## config.mk

```make
export PLATFORM = asap7
export DESIGN_NAME = relay_modulator
export DESIGN_NICKNAME = d
export VERILOG_FILES = /design/src/rtl/relay_modulator.sv
export SDC_FILE = /design/constraint.sdc
export NUM_CORES = 1
export LEC_CHECK = 0
export BUFFER_PORTS_ARGS = -buffer_cell BUFx2_ASAP7_75t_R
export CAP_MARGIN = 20
export CORE_ASPECT_RATIO = 1.4
export CORE_MARGIN = 2.5
export CORE_UTILIZATION = 52
export CORNER = TC
export CTS_BUF_LIST = BUFx16f_ASAP7_75t_R
export DETAILED_ROUTE_END_ITERATION = 7
export PLACE_DENSITY_LB_ADDON = 0.15
export SETUP_SLACK_MARGIN = 5.0
export SKIP_LAST_GASP = 1
export SLEW_MARGIN = 10
export SYNTH_ARGS = -nofsm -noshare
export SYNTH_HDL_FRONTEND = slang
export SYNTH_SLANG_ARGS = --single-unit
```

## constraint.sdc

```tcl
# times in ps, capacitances in fF
create_clock -name clk -period 281 [get_ports clk]
set_clock_uncertainty 5 [all_clocks]
set_input_delay 14.05 -clock clk [delete_from_list [all_inputs] [get_ports clk]]
set_output_delay 14.05 -clock clk [all_outputs]
set_load 3 [all_outputs]
```

## src/rtl/relay_modulator.sv

```systemverilog
// relay_modulator: turns relay framer envelope bits into tag load modulation or reader carrier pauses
module relay_modulator #(
  parameter int DEPTH = 2,
  parameter int CNT_W = 16
) (
  input  logic             clk,
  input  logic             rst_n,
  input  logic             bit_tick,
  input  logic             data_in,
  input  logic [2:0]       mod_type,
  output logic             load_mod,
  output logic             carrier_off,
  output logic             busy,
  output logic [CNT_W-1:0] tx_bits
);
  localparam logic [1:0] IDLE = 2'd0, TX = 2'd1, DRAIN = 2'd2;
  localparam logic [2:0] TAGSIM_MOD = 3'b010, READER_MOD = 3'b100;
  localparam int DW = $clog2(DEPTH + 1);
  logic [1:0]       state;
  logic             kind;
  logic [DEPTH-1:0] dl, dl_nx;
  logic [3:0]       sc_cnt;
  logic [DW-1:0]    drain_cnt;
  logic             is_tag, is_rdr, match, busy_c, tx_bit;
  logic [CNT_W-1:0] tx_inc;
  if (DEPTH == 1) begin : g_dl1
    assign dl_nx = data_in;
  end else begin : g_dln
    assign dl_nx = {dl[DEPTH-2:0], data_in};
  end
  assign is_tag = mod_type == TAGSIM_MOD;
  assign is_rdr = mod_type == READER_MOD;
  assign match  = kind ? is_rdr : is_tag;
  assign busy_c = state != IDLE;
  assign tx_bit = dl[DEPTH-1];
  assign tx_inc = &tx_bits ? tx_bits : tx_bits + 1'b1;
  // kind: 0 = tag load modulation, 1 = reader carrier pauses
  always_ff @(posedge clk or negedge rst_n) begin
    if (!rst_n) begin
      state       <= IDLE;
      kind        <= 1'b0;
      dl          <= '0;
      sc_cnt      <= '0;
      drain_cnt   <= '0;
      tx_bits     <= '0;
      load_mod    <= 1'b0;
      carrier_off <= 1'b0;
      busy        <= 1'b0;
    end else begin
      sc_cnt      <= sc_cnt + 4'd1;
      load_mod    <= busy_c & ~kind & tx_bit & sc_cnt[3];
      carrier_off <= busy_c & kind & ~tx_bit;
      busy        <= busy_c;
      if (bit_tick) begin
        dl <= dl_nx;
        if (state == IDLE) begin
          if (is_tag | is_rdr) begin
            state   <= TX;
            kind    <= is_rdr;
            tx_bits <= '0;
          end
        end else begin
          tx_bits <= tx_inc;
          if (match) state <= TX;
          else if (state == TX) begin
            state     <= DRAIN;
            drain_cnt <= DW'(DEPTH - 1);
          end
          else if (drain_cnt == '0) state <= IDLE;
          else drain_cnt <= drain_cnt - 1'b1;
        end
      end
    end
  end
endmodule

```

**After elaboration in Yosys (flattened, before gate mapping)**

Cells that the tools add are included.

- Shift operators: 0
- Mux-type cells: 11
- $add $sub $neg: 3
- $mul: 0
- Equality and inequality tests: 6
- Magnitude comparators: 0
- Div/mod/pow operators: 0
- Bitwise logic cells: 10
- Reduce and logical (&&, ||, !) cells: 9

Operator list:

| cell | number |
|---|---|
| $mux W16 | 3 |
| $add A16 B1 Y16 const B | 1 |
| $reduce_and A16 Y1 | 1 |
| $mux W2 | 7 |
| $reduce_and A3 Y1 | 3 |
| $and A1 B1 Y1 | 5 |
| $add A4 B1 Y4 const B | 1 |
| $logic_not A2 Y1 | 2 |
| $ne A2 B1 Y1 const B | 2 |
| $not A1 Y1 | 4 |
| $reduce_and A4 Y1 | 1 |
| $reduce_bool A4 Y1 | 1 |
| $eq A3 B2 Y1 const B | 1 |
| $eq A3 B3 Y1 const B | 1 |
| $eq A2 B1 Y1 const B | 1 |
| $ne A2 B2 Y1 const B | 1 |
| $reduce_bool A2 Y1 | 1 |
| $sub A2 B1 Y2 const B | 1 |
| $mux W1 | 1 |
| $or A1 B1 Y1 | 1 |

- Input port bits: 7
- ROM bits: 0
- RAM bits: 0
- Bits in latches: 0
- Flip-flop bits (word level): 30
- Logic and storage cells: 48
- Memories kept: 0
- Output and inout port bits: 19

**Depth between registers and ports, before layout**

Gate-level depths: netlist (run 1).

- Depth in word-level cells: 5
- Mapped depth: 8
- Gate-level depth less buffers: 6

**Worst setup path after synthesis (run 1)**

OpenSTA, ideal clock, no wires.

- Kind: flip-flop to flip-flop
- Start point: register tx_bits[0]
- End point: register tx_bits[2]
- Cell stages (with the launch flop): 7
- Buffers on the path: 1
- Period minus slack after synthesis: 308.3 ps
- Setup slack: -27.3 ps
- Arrival: 282.5 ps
- Setup time: 20.9 ps
- Data required time: 255.1 ps
- Cell sequence: DFFASRHQNx1 > BUFx6f > OR5x2 > NOR3x2 > AOI221x1 > AO21x1 > NAND2x2

- Word-level cells in the longest chain between the ends: 3
- Elaborated cells between the ends (all ways): 6

RTL lines:

| element | RTL line | RTL |
|---|---|---|
| from (decl) | 14 | `output logic [CNT_W-1:0] tx_bits` |
| from (signal assigned) | 63 | `tx_bits <= tx_inc;` |
| $add A16 B1 Y16 or $reduce_and A16 Y1 (tied branches) | 36 | `assign tx_inc = &tx_bits ? tx_bits : tx_bits + 1'b1;` |
| $mux W16 or $ne A2 B1 Y1 (tied branches) | n/a |  |
| $mux W16 or $reduce_and A3 Y1 (tied branches) | n/a |  |

Several ways; a longest one is shown, not always the timed one. The select of a mux whose other input is x is not followed.
A chain may end at the register's enable or synchronous reset.

**Final worst setup path (run 1)**

- Start point: register tx_bits[3]
- End point: register tx_bits[8]

Same word-level chain as after synthesis.

==> results.md, run 1 <==
- Final Non-Filler Cells: 310
- Antenna Cells: 0
- Initial DRC count: 33
- Port-buffer cells: 25
- First-pass GRT wire length: 845 um
- Synthesized-area fraction occupied by adder cells: 0%
- Total Routing Usage GR: 4.702%
- Most frequent cells in the layout: 30 x DFFASRHQNx1, 30 x TIEHIx1, 29 x INVx1, 27 x BUFx2, 27 x BUFx3
- Worst Setup Slack, final: -2.749 ps
- Die area: 140.3 um2
- LEAKAGE: 26.26 nW
- Max VDD drop: 9799 uV
- Synth Instances: 168
- Final period util: 101.0%
- Largest family of logic cells by synthesized area: simple AND/OR/NAND/NOR gates
- Initial Util: 54.22%
- Die height: 13.05 um
- CP max stage cell: OR5x2
- Area fraction in compound gates after synthesis: 18.90%
- Dpl cells: 295
- CTS clock-pin slew for the worst setup and hold paths: 9 ps
- Wirelength, routed: 540 um
- WS Path Type: register to register
- Layout area overhead: 36.04%
- #FFs+latches synth: 30
- Vias in the first global route: 1784
- Fraction of layout cells with a size suffix above 1: 35.71%
- Post-DR wirelength/cell: 1.742 um
- Clk root buf: BUFx16f
- Unrepaired setup endpoints after global routing: true
- Fin crit period: 283.7 ps
- Max H-tree Level: 2
- Pwr per Cell Area: 16650 mW/mm2
- Largest net degree at the start of global routing: 31
- Area of the core: 44.40 um2
- Clock Sinks: 30
- M3 WL post-DR: 305 um
- Hold WC Path Type: input pin to register
- Worst setup EP type: register
- Post-synth top flop: DFFASRHQNx1
- Failing checks: setup timing
- Crit path cell chain: OR5x2 > NOR3x2 > AO221x2 > AO21x1 > OA21x2
- Simple-Gate Fraction of Synth Area: 23.32%
- Synth cell types: 34
- Top cell type's share of synthesized area: 47.24%
- CTS tree: built
- Layout Utilization: 73.76%
- YS warnings: 1
- I/O pins: 26
- Mapped Area: 24.07 um2
- Register area share after synthesis: 47.24%
- ANT nets after route: 0
- Worst Path Max Fanout: 8
- Slew margin rel.: 57.61%
- Drt via density: 6.000
- Count of final hold-check violations: 0
- Largest area contributor in the netlist: DFFASRHQNx1
- Worst skew pair latency: 39 ps
- RD Place Congestion: 0.5106
- Row count: 29
- Final setup viols: 1
- Clk buf depth: 2
- Xor and xnor area share after synthesis: 2.665%
- Mean Syn Cell Area: 0.1433 um2
- Via count: 1860
- DP HPWL: 408.4 um
- Async SR Flop Fraction: 100.0%
- GR Overflow Total: 0
- Nets: 259
- DRC viols: 0
- Slowest stage delay, CP: 70 ps
- Fmax: 3.524 GHz
- M2 WL: 166 um
- Startpoint Class: register
- Area contributors post-synth: DFFASRHQNx1 47%, AO21x1 5.5%, INVx1 4.9%, OR3x1 4.0%, NOR2x1 3.6%
- M4 WL: 51 um
- WP data required: 297 ps
- Die Span X: 10.75 um
- Number of max-cap violations: 0
- Pre-antenna DRT Iters: 2
- Fill cells: 236
- Slew @ Worst Pin: 135.7 ps
- CTS buffer count: 5
- Status: finished, violations left
- Slew Limit Fails: 0
- Critical path arrival: 299 ps
state kept, by name (all words and copies together) (netlist names):
register	flops
sc_cnt	4
drain_cnt	2
kind	1
dl	2
load_mod	1
carrier_off	1
tx_bits	16
state	2
busy	1
Yosys cell counts (2+ instances only):
library cell  count
AND2x2            6
AND3x1            3
AO21x1           15
AO32x1            6
AOI21x1           4
BUFx2             6
DFFASRHQNx1      30
INVx1            27
NAND2x1           6
NAND2x2           2
NOR2x1           10
OA21x2            6
OAI21x1           6
OR2x2             2
OR3x1            11
OR4x1             7
OR4x2             2
XNOR2x2           2
XOR2x2            2
final timing paths:
check | start | endpoint | slack [ps] | cells after the start
max | tx_bits[3] | tx_bits[8] | -3 | 5
min | mod_type[1] | kind | 3 | 3
max reg2reg | tx_bits[3] | tx_bits[8] | -3 | 5
min reg2reg | tx_bits[15] | tx_bits[15] | 51 | 1
max in group asynchronous | rst_n | tx_bits[1] | 234 | 2
min in group asynchronous | rst_n | tx_bits[2] | 8 | 2
cell families (layout without fill, tap and decap cells):
group	after synthesis	count (layout)
other	1	30
buffers and inverters	35	90
XOR/XNOR	4	4
flip-flops	30	30
AO/OA/AOI/OAI	42	42
AND/OR/NAND/NOR	56	56
critical path: cells and delay by family, from the launching register on:
| family | cells | cell delay, ps |
|---|---|---|
| DFF | 1 | 63 |
| AOI/OAI and AO/OA | 3 | 103 |
| and+or+nand+nor | 2 | 92 |
final cells by class:
cell class	instances	area, um2	area share [%]
Timing Repair Buffer	56	4.622	14.11
Tie cell	30	1.312	4.007
Clock inverter	2	0.08748	0.2671
Sequential cell	30	11.37	34.73
Clock buffer	5	1.604	4.898
Inverter	27	1.181	3.606
Multi-Input combinational cell	102	10.88	33.21
Tap cell	58	1.691	5.165
layer usage:
metal	part of all wire [%]	GRT usage (%)
M6	0	0
M2	31	8.327
M5	3.0	1.484
M3	56	10.88
M4	9.4	1.841
M7	0	0
per-stage QoR:
step	worst slack, ps	setup TNS [ps]	hold WS, ps	total power, mW	cell area (um2)
after floorplan	-21.89	-125.1	-12.11	0.3089	25.49
after global placement	4.006	0	32.96	0.3612	30.25
after detailed placement	-2.091	-2.091	33.16	0.3656	30.25
after CTS	2.463	0	2.592	0.5429	32.32
after global routing	-6.418	-21.79	2.581	0.5629	32.75
final	-2.749	-2.749	2.758	0.5451	32.75
power by group:
part           internal [mW]  switching (mW)  leakage, nW
Combinational          0.105           0.125         19.0
Clock                  0.124          0.0521         2.61
Sequential             0.123          0.0160         4.69
Total                  0.352           0.193         26.3
repair_timing:
item	CTS	global route
setup buffers	2	4
pin swaps	1	6
hold buffers	2	0
setup endpoints to repair	3	12
hold endpoints to repair	31	0
resized for setup	1	2
Power figures use the tool's default switching activity.
==> run 2: changes to the inputs <==
CORE_UTILIZATION = 30   (was 52)
REMOVE_ABC_BUFFERS = 1   (was default)
==> run 2 against run 1 <==
  * Setup slack improved by 4.9 ps
  * Register-to-register slack improved by 5 ps
  * The run now ends clean
  * First-iteration DRC count decreased by 18%
  * Critical path type unchanged
==> results.md, run 2 (synthesis results as in run 1) <==
- Final setup viols: 0 (-1)
- CTS tree: built
- Startpoint Class: register
- Fill cells: 414 (+75%)
- GR Overflow Total: 0 (unchanged)
- WS Path Type: register to register
- Max VDD drop: 4284 uV (-56%)
- Worst setup EP type: register
- Port-buffer cells: 25 (unchanged)
- Top flop regs: tx_bits: 16 flops, sc_cnt: 4 flops
- DP HPWL: 412.4 um (+0.98%)
- Slew margin rel.: 57.32% (-0.29 points)
- Worst Setup Slack, final: 2.129 ps (+4.878 ps)
- Count of final hold-check violations: 0 (unchanged)
- Reg with most FFs: tx_bits
- Total Routing Usage GR: 3.390% (-1.3 points)
- Pre-antenna DRT Iters: 3 (+1)
- Clk root buf: BUFx16f
- Most frequent cells in the layout: 30 x DFFASRHQNx1, 30 x TIEHIx1, 28 x INVx1, 27 x BUFx2, 26 x BUFx3
- Flop pwr share: 25.2% (-0.4 points)
- Drt via density: 5.540 (-7.7%)
- Wirelength, routed: 541 um (+0.19%)
- Worst Path Max Fanout: 8 (unchanged)
- Critical path arrival: 295 ps (-4 ps)
- I/O pins: 26 (unchanged)
- Multi-input gate area: 10.80 um2 (-0.67%)
- Largest net degree at the start of global routing: 31 (unchanged)
- Die area: 196.1 um2 (+40%)
- Fraction of layout cells with a size suffix above 1: 35.71% (unchanged)
- Final Non-Filler Cells: 328 (+5.8%)
- Initial Util: 31.26% (-23 points)
- Slew @ Worst Pin: 136.6 ps (+0.9142 ps)
- Nets: 259 (unchanged)
- Layout area overhead: 38.22%
- Row count: 38 (+31%)
- Number of max-cap violations: 0 (unchanged)
- Die Span X: 12.57 um (+17%)
- Dpl cells: 314 (+6.4%)
- RD Place Congestion: 0.5314 (+4.1%)
- Antenna Cells: 0 (unchanged)
- Area of the core: 77.01 um2 (+73%)
- Logic pwr share: 42.0% (-0.2 points)
- Slew Limit Fails: 0 (unchanged)
- First-pass GRT wire length: 858 um (+1.5%)
- Clock Sinks: 30 (unchanged)
- Max reg flops: 16 (unchanged)
- CTS clock-pin slew for the worst setup and hold paths: 10 ps (about the same)
- Pint: 0.3540 mW (+0.51%)
- WP data required: 297 ps (about the same)
- Post-DR wirelength/cell: 1.649 um (-5.3%)
- Unrepaired setup endpoints after global routing: true
- Clk buf depth: 2 (unchanged)
- Final hold slack: 1.977 ps (-0.7812 ps)
- Register area: 11.37 um2 (unchanged)
- LEAKAGE: 26.23 nW (-0.13%)
- DRC viols: 0 (unchanged)
- Hold WC Path Type: input pin to register
- Switching part of the total: 35.26% (-0.11 points)
- Fmax: 3.586 GHz (+1.7%)
- Clk network pwr share: 32.8% (+0.6 points)
- ANT nets after route: 0 (unchanged)
- Pwr per Cell Area: 16440 mW/mm2 (-1.2%)
- CTS buffer count: 5 (unchanged)
- Initial DRC count: 27 (-18%)
- Die height: 15.60 um (+20%)
- Final period util: 99.24% (-1.7 points)
- Via count: 1817 (-2.3%)
- Status: finished, final reports clean
- Dpl ws: -1.886 ps (+0.2047 ps)
- Worst skew pair latency: 40 ps (about the same)
- Net Sw Power: 0.1929 mW (about the same)
- Max H-tree Level: 2 (unchanged)
- Vias in the first global route: 1685 (-5.5%)
- Fin crit period: 278.9 ps (-4.878 ps)
## run 2: cell count changes in the layout (fill, tap and decap cells not counted)
cell    before  now
AND2x4       1    0
BUFx6f       2    3
AND2x2       5    6
OR3x2        1    0
INVx2        0    1
OR3x1       10   11
INVx1       29   28
BUFx3       27   26
## run 2: what timing repair did
item | in CTS | in global routing
resized for setup | 1 | 0
setup buffers | 1 | 4
pin swaps | 9 | 7
hold buffers | 2 | 0
endpoints found under the setup margin | 10 | 13
endpoints found under the hold margin | 31 | 0
## run 2: critical path, cell delays in order, from the launching register on
cell	delay, ps
DFFASRHQNx1	63
OR5x2	67
NOR3x2	20
AO221x2	54
AO21x1	27
OA21x2	23
## run 2: layer usage
| layer | vias up | global-route usage, % | wire (um) |
|---|---|---|---|
| M1 | 708 | - | - |
| M7 | - | 0 | 0 |
| M4 | 16 | 1.606 | 41 |
| M6 | 0 | 0 | 0 |
| M2 | 1028 | 6.705 | 211 |
| M3 | 65 | 7.117 | 273 |
| M5 | 0 | 0.9943 | 14 |
## run 2: worst paths after layout
kind	from	to	slack (ps)	cells past startpoint
max in group asynchronous	rst_n	tx_bits[4]	233	2
worst max-delay path	tx_bits[0]	tx_bits[8]	2	5
worst min-delay path	mod_type[1]	kind	2	3
min in group asynchronous	rst_n	busy	9	2
worst max register to register	tx_bits[0]	tx_bits[8]	2	5
worst min register to register	tx_bits[15]	tx_bits[15]	52	1
## run 2: power by group through the flow
| stage | Clock (mW) | Combinational, mW | Sequential (mW) |
|---|---|---|---|
| finish | 0.180 | 0.230 | 0.138 |
| CTS | 0.179 | 0.231 | 0.138 |
| detailed placement | 0 | 0.228 | 0.139 |
| global placement | 0 | 0.228 | 0.139 |
| floorplan | 0 | 0.138 | 0.149 |
| global route | 0.186 | 0.244 | 0.139 |
## run 2: through the flow
| stage | util [%] | setup TNS [ps] | cell area [um2] | power (mW) |
|---|---|---|---|---|
| after floorplan | - | -1020 | 24.67 | 0.2871 |
| after global placement | 40.16 | -10.67 | 30.92 | 0.3671 |
| after detailed placement | 40.16 | -4.896 | 30.92 | 0.3675 |
| after CTS | 42.75 | 0 | 32.92 | 0.5478 |
| after global routing | 43.20 | -20.87 | 33.27 | 0.5691 |
| final | 43.20 | 0 | 33.27 | 0.5469 |
## run 2: layout make-up
cell class	count	share of cell area, %
Clock inverter	2	0.2629
Timing Repair Buffer	56	14.07
Sequential cell	30	34.18
Clock buffer	5	4.820
Tap cell	76	6.661
Tie cell	30	3.944
Multi-Input combinational cell	102	32.47
Inverter	27	3.593
==> run 3: changes to the inputs <==
==> constraint.sdc (replaced) <==
# times in ps, capacitances in fF
create_clock -name clk -period 281 [get_ports clk]
set_clock_uncertainty 5 [all_clocks]
set_input_delay 56.2 -clock clk [delete_from_list [all_inputs] [get_ports clk]]
set_output_delay 56.2 -clock clk [all_outputs]
set_load 3 [all_outputs]
==> run 3 against run 2 <==
  * Combinational power about the same
  * Final area increased by 2.1%
  * Setup slack got worse by 0.92 ps
  * Sequential power about the same
  * Global-route usage about the same
  * Clock-buffer cell count unchanged
  * Critical path type unchanged
  * Critical endpoint is now tx_bits[14]
  * Highest routed layer unchanged
==> results.md, run 3 (synthesis results as in run 1) <==
- Reg-to-Reg End: tx_bits[14]
- R2R depth: 6 (+1)
- ANT nets after route: 0 (unchanged)
- Critical hold path startpoint: data_in
- Critical path arrival: 295 ps (about the same)
- M2 WL: 215 um (+1.9%)
- M3 WL post-DR: 282 um (+3.3%)
- Via count: 1817 (unchanged)
- Total Routing Usage GR: 3.344% (-0.046 points)
- Hold-fix buffers, CTS: 0 (-2)
- Drt via density: 5.440 (-1.8%)
- Critical Path Start: tx_bits[2]
- Number of max-cap violations: 0 (unchanged)
- DP HPWL: 416.5 um (+0.99%)
- Hold WC Path Type: input pin to register
- WP data required: 296 ps (about the same)
- Clk root buf: BUFx16f
- M4 WL: 33 um (-20%)
- Hold Path End: dl[0]
- Initial Util: 31.26% (unchanged)
- Final setup viols: 0 (unchanged)
- CTS tree: built
- Top delay family on crit path: simple AND/OR/NAND/NOR gates
- Dpl cells: 316 (+0.64%)
- Slew Limit Fails: 0 (unchanged)
- I/O pins: 26 (unchanged)
- CTS clock-pin slew for the worst setup and hold paths: 10 ps (about the same)
- FF-to-FF Start: tx_bits[2]
- Worst skew pair latency: 40 ps (about the same)
- Die Span X: 12.57 um (unchanged)
- Row count: 38 (unchanged)
- Fraction of layout cells with a size suffix above 1: 38.76% (+3.0 points)
- Final hold slack: 32.89 ps (+30.91 ps)
- Top flop regs: tx_bits: 16 flops, sc_cnt: 4 flops
- Final period util: 99.57% (+0.33 points)
- Status: finished, final reports clean
- Clk buf depth: 2 (unchanged)
- Post-DR wirelength/cell: 1.626 um (-1.4%)
- Fin crit period: 279.8 ps (+0.9194 ps)
- Antenna Cells: 0 (unchanged)
- Unrepaired setup endpoints after global routing: true
- DRC viols: 0 (unchanged)
- Wirelength, routed: 543 um (+0.37%)
- Fill cells: 426 (+2.9%)
- CP bufs+invs: 1 (+1)
- CTS buffer count: 5 (unchanged)
- Min-Delay Path Depth: 2 (-1)
- First-pass GRT wire length: 865 um (+0.82%)
- Port-buffer cells: 25 (unchanged)
- WS Path Type: register to register
- Vias in the first global route: 1693 (+0.47%)
- GR Overflow Total: 0 (unchanged)
- Area of the core: 77.01 um2 (unchanged)
- Nets: 264 (+1.9%)
- Pwr per Cell Area: 16270 mW/mm2 (-1.1%)
- Fmax: 3.574 GHz (-0.33%)
- Slew @ Worst Pin: 135.3 ps (-1.277 ps)
- Clock Sinks: 30 (unchanged)
- CP max stage cell: OR5x2
- RD Place Congestion: 0.5368 (+1.0%)
- Die height: 15.60 um (unchanged)
- Die area: 196.1 um2 (unchanged)
- Initial DRC count: 40 (+48%)
- Slowest stage delay, CP: 68 ps (about the same)
- Startpoint Class: register
- Layout area overhead: 41.06%
- Crit path cell chain: OR5x2 > BUFx3 > OR2x2 > OR5x1 > OA21x2 > NOR2x1
- Worst setup EP type: register
- LEAKAGE: 27.38 nW (+4.4%)
- Worst Setup Slack, final: 1.210 ps (-0.9194 ps)
- Dpl ws: -5.742 ps (-3.856 ps)
- Final Non-Filler Cells: 334 (+1.8%)
- Reg-to-reg setup timing slack: 1 ps (about the same)
- Commonest non-fill, non-tap cell in the layout: BUFx3
- Reg with most FFs: tx_bits
- Count of final hold-check violations: 0 (unchanged)
- Slew margin rel.: 57.72% (+0.40 points)
- Pre-antenna DRT Iters: 2 (-1)
- Worst Path Max Fanout: 3 (-5)
- Max H-tree Level: 2 (unchanged)
- Max reg flops: 16 (unchanged)
- Largest net degree at the start of global routing: 31 (unchanged)
- Max VDD drop: 7732 uV (+80%)
- Most frequent cells in the layout: 34 x BUFx3, 30 x DFFASRHQNx1, 30 x TIEHIx1, 27 x INVx1, 25 x BUFx2
## run 3: cell type report
cell class	instances	area, um2	share of cell area [%]
clock buffers	5	1.604	4.723
clock inverters	3	0.1604	0.4723
inverters	27	1.196	3.521
multi-input cells	102	11.01	32.42
flip-flops and latches	30	11.37	33.49
well taps	76	2.216	6.526
tie cells	30	1.312	3.864
repair buffers	61	5.088	14.98
## run 3: metal layers
| metal | vias to the layer above | part of all wire, % | global-route usage, % |
|---|---|---|---|
| M7 | - | 0 | 0 |
| M6 | 0 | 0 | 0 |
| M5 | 0 | 2.2 | 0.7508 |
| M4 | 15 | 6.1 | 1.289 |
| M3 | 65 | 52 | 7.087 |
| M2 | 1018 | 40 | 6.990 |
| M1 | 719 | - | - |
## run 3: where the power goes
| part | switching, mW | internal [mW] | total [mW] |
|---|---|---|---|
| sequential | 0.0146 | 0.123 | 0.138 |
| clock | 0.0578 | 0.125 | 0.183 |
| combinational | 0.124 | 0.108 | 0.232 |
## run 3: per-stage QoR
step / area [um2] / setup TNS (ps) / power (mW) / util (%)
detailed placement: 31.04 / -18.40 / 0.3633 / 40.31
global placement: 31.04 / -10.51 / 0.3634 / 40.31
CTS: 33.08 / -0.9264 / 0.5478 / 42.96
floorplan: 24.67 / -1020 / 0.2871 / -
global route: 33.96 / -10.37 / 0.5742 / 44.09
finish: 33.96 / 0 / 0.5523 / 44.09
## run 3: worst reg2reg max path, stage by stage, from the launching register on
cell         delay, ps
DFFASRHQNx1         63
OR5x2               68
BUFx3               25
OR2x2               24
OR5x1               41
OA21x2              26
NOR2x1              10
## run 3: timing repair
action | 4_1_cts | 5_1_grt
pin swaps | 8 | 5
endpoints found under the setup margin | 10 | 13
resized for setup | 4 | 1
setup buffers | 2 | 8
## run 3: worst max-delay path by stage
stage	endpoint	slack (ps)	cells after the start
floorplan	tx_bits[2]	-83	6
global placement	tx_bits[3]	-4	5
detailed placement	tx_bits[14]	-6	6
CTS	tx_bits[14]	-0.9	6
global route	tx_bits[14]	-6	6
finish	tx_bits[14]	1	6
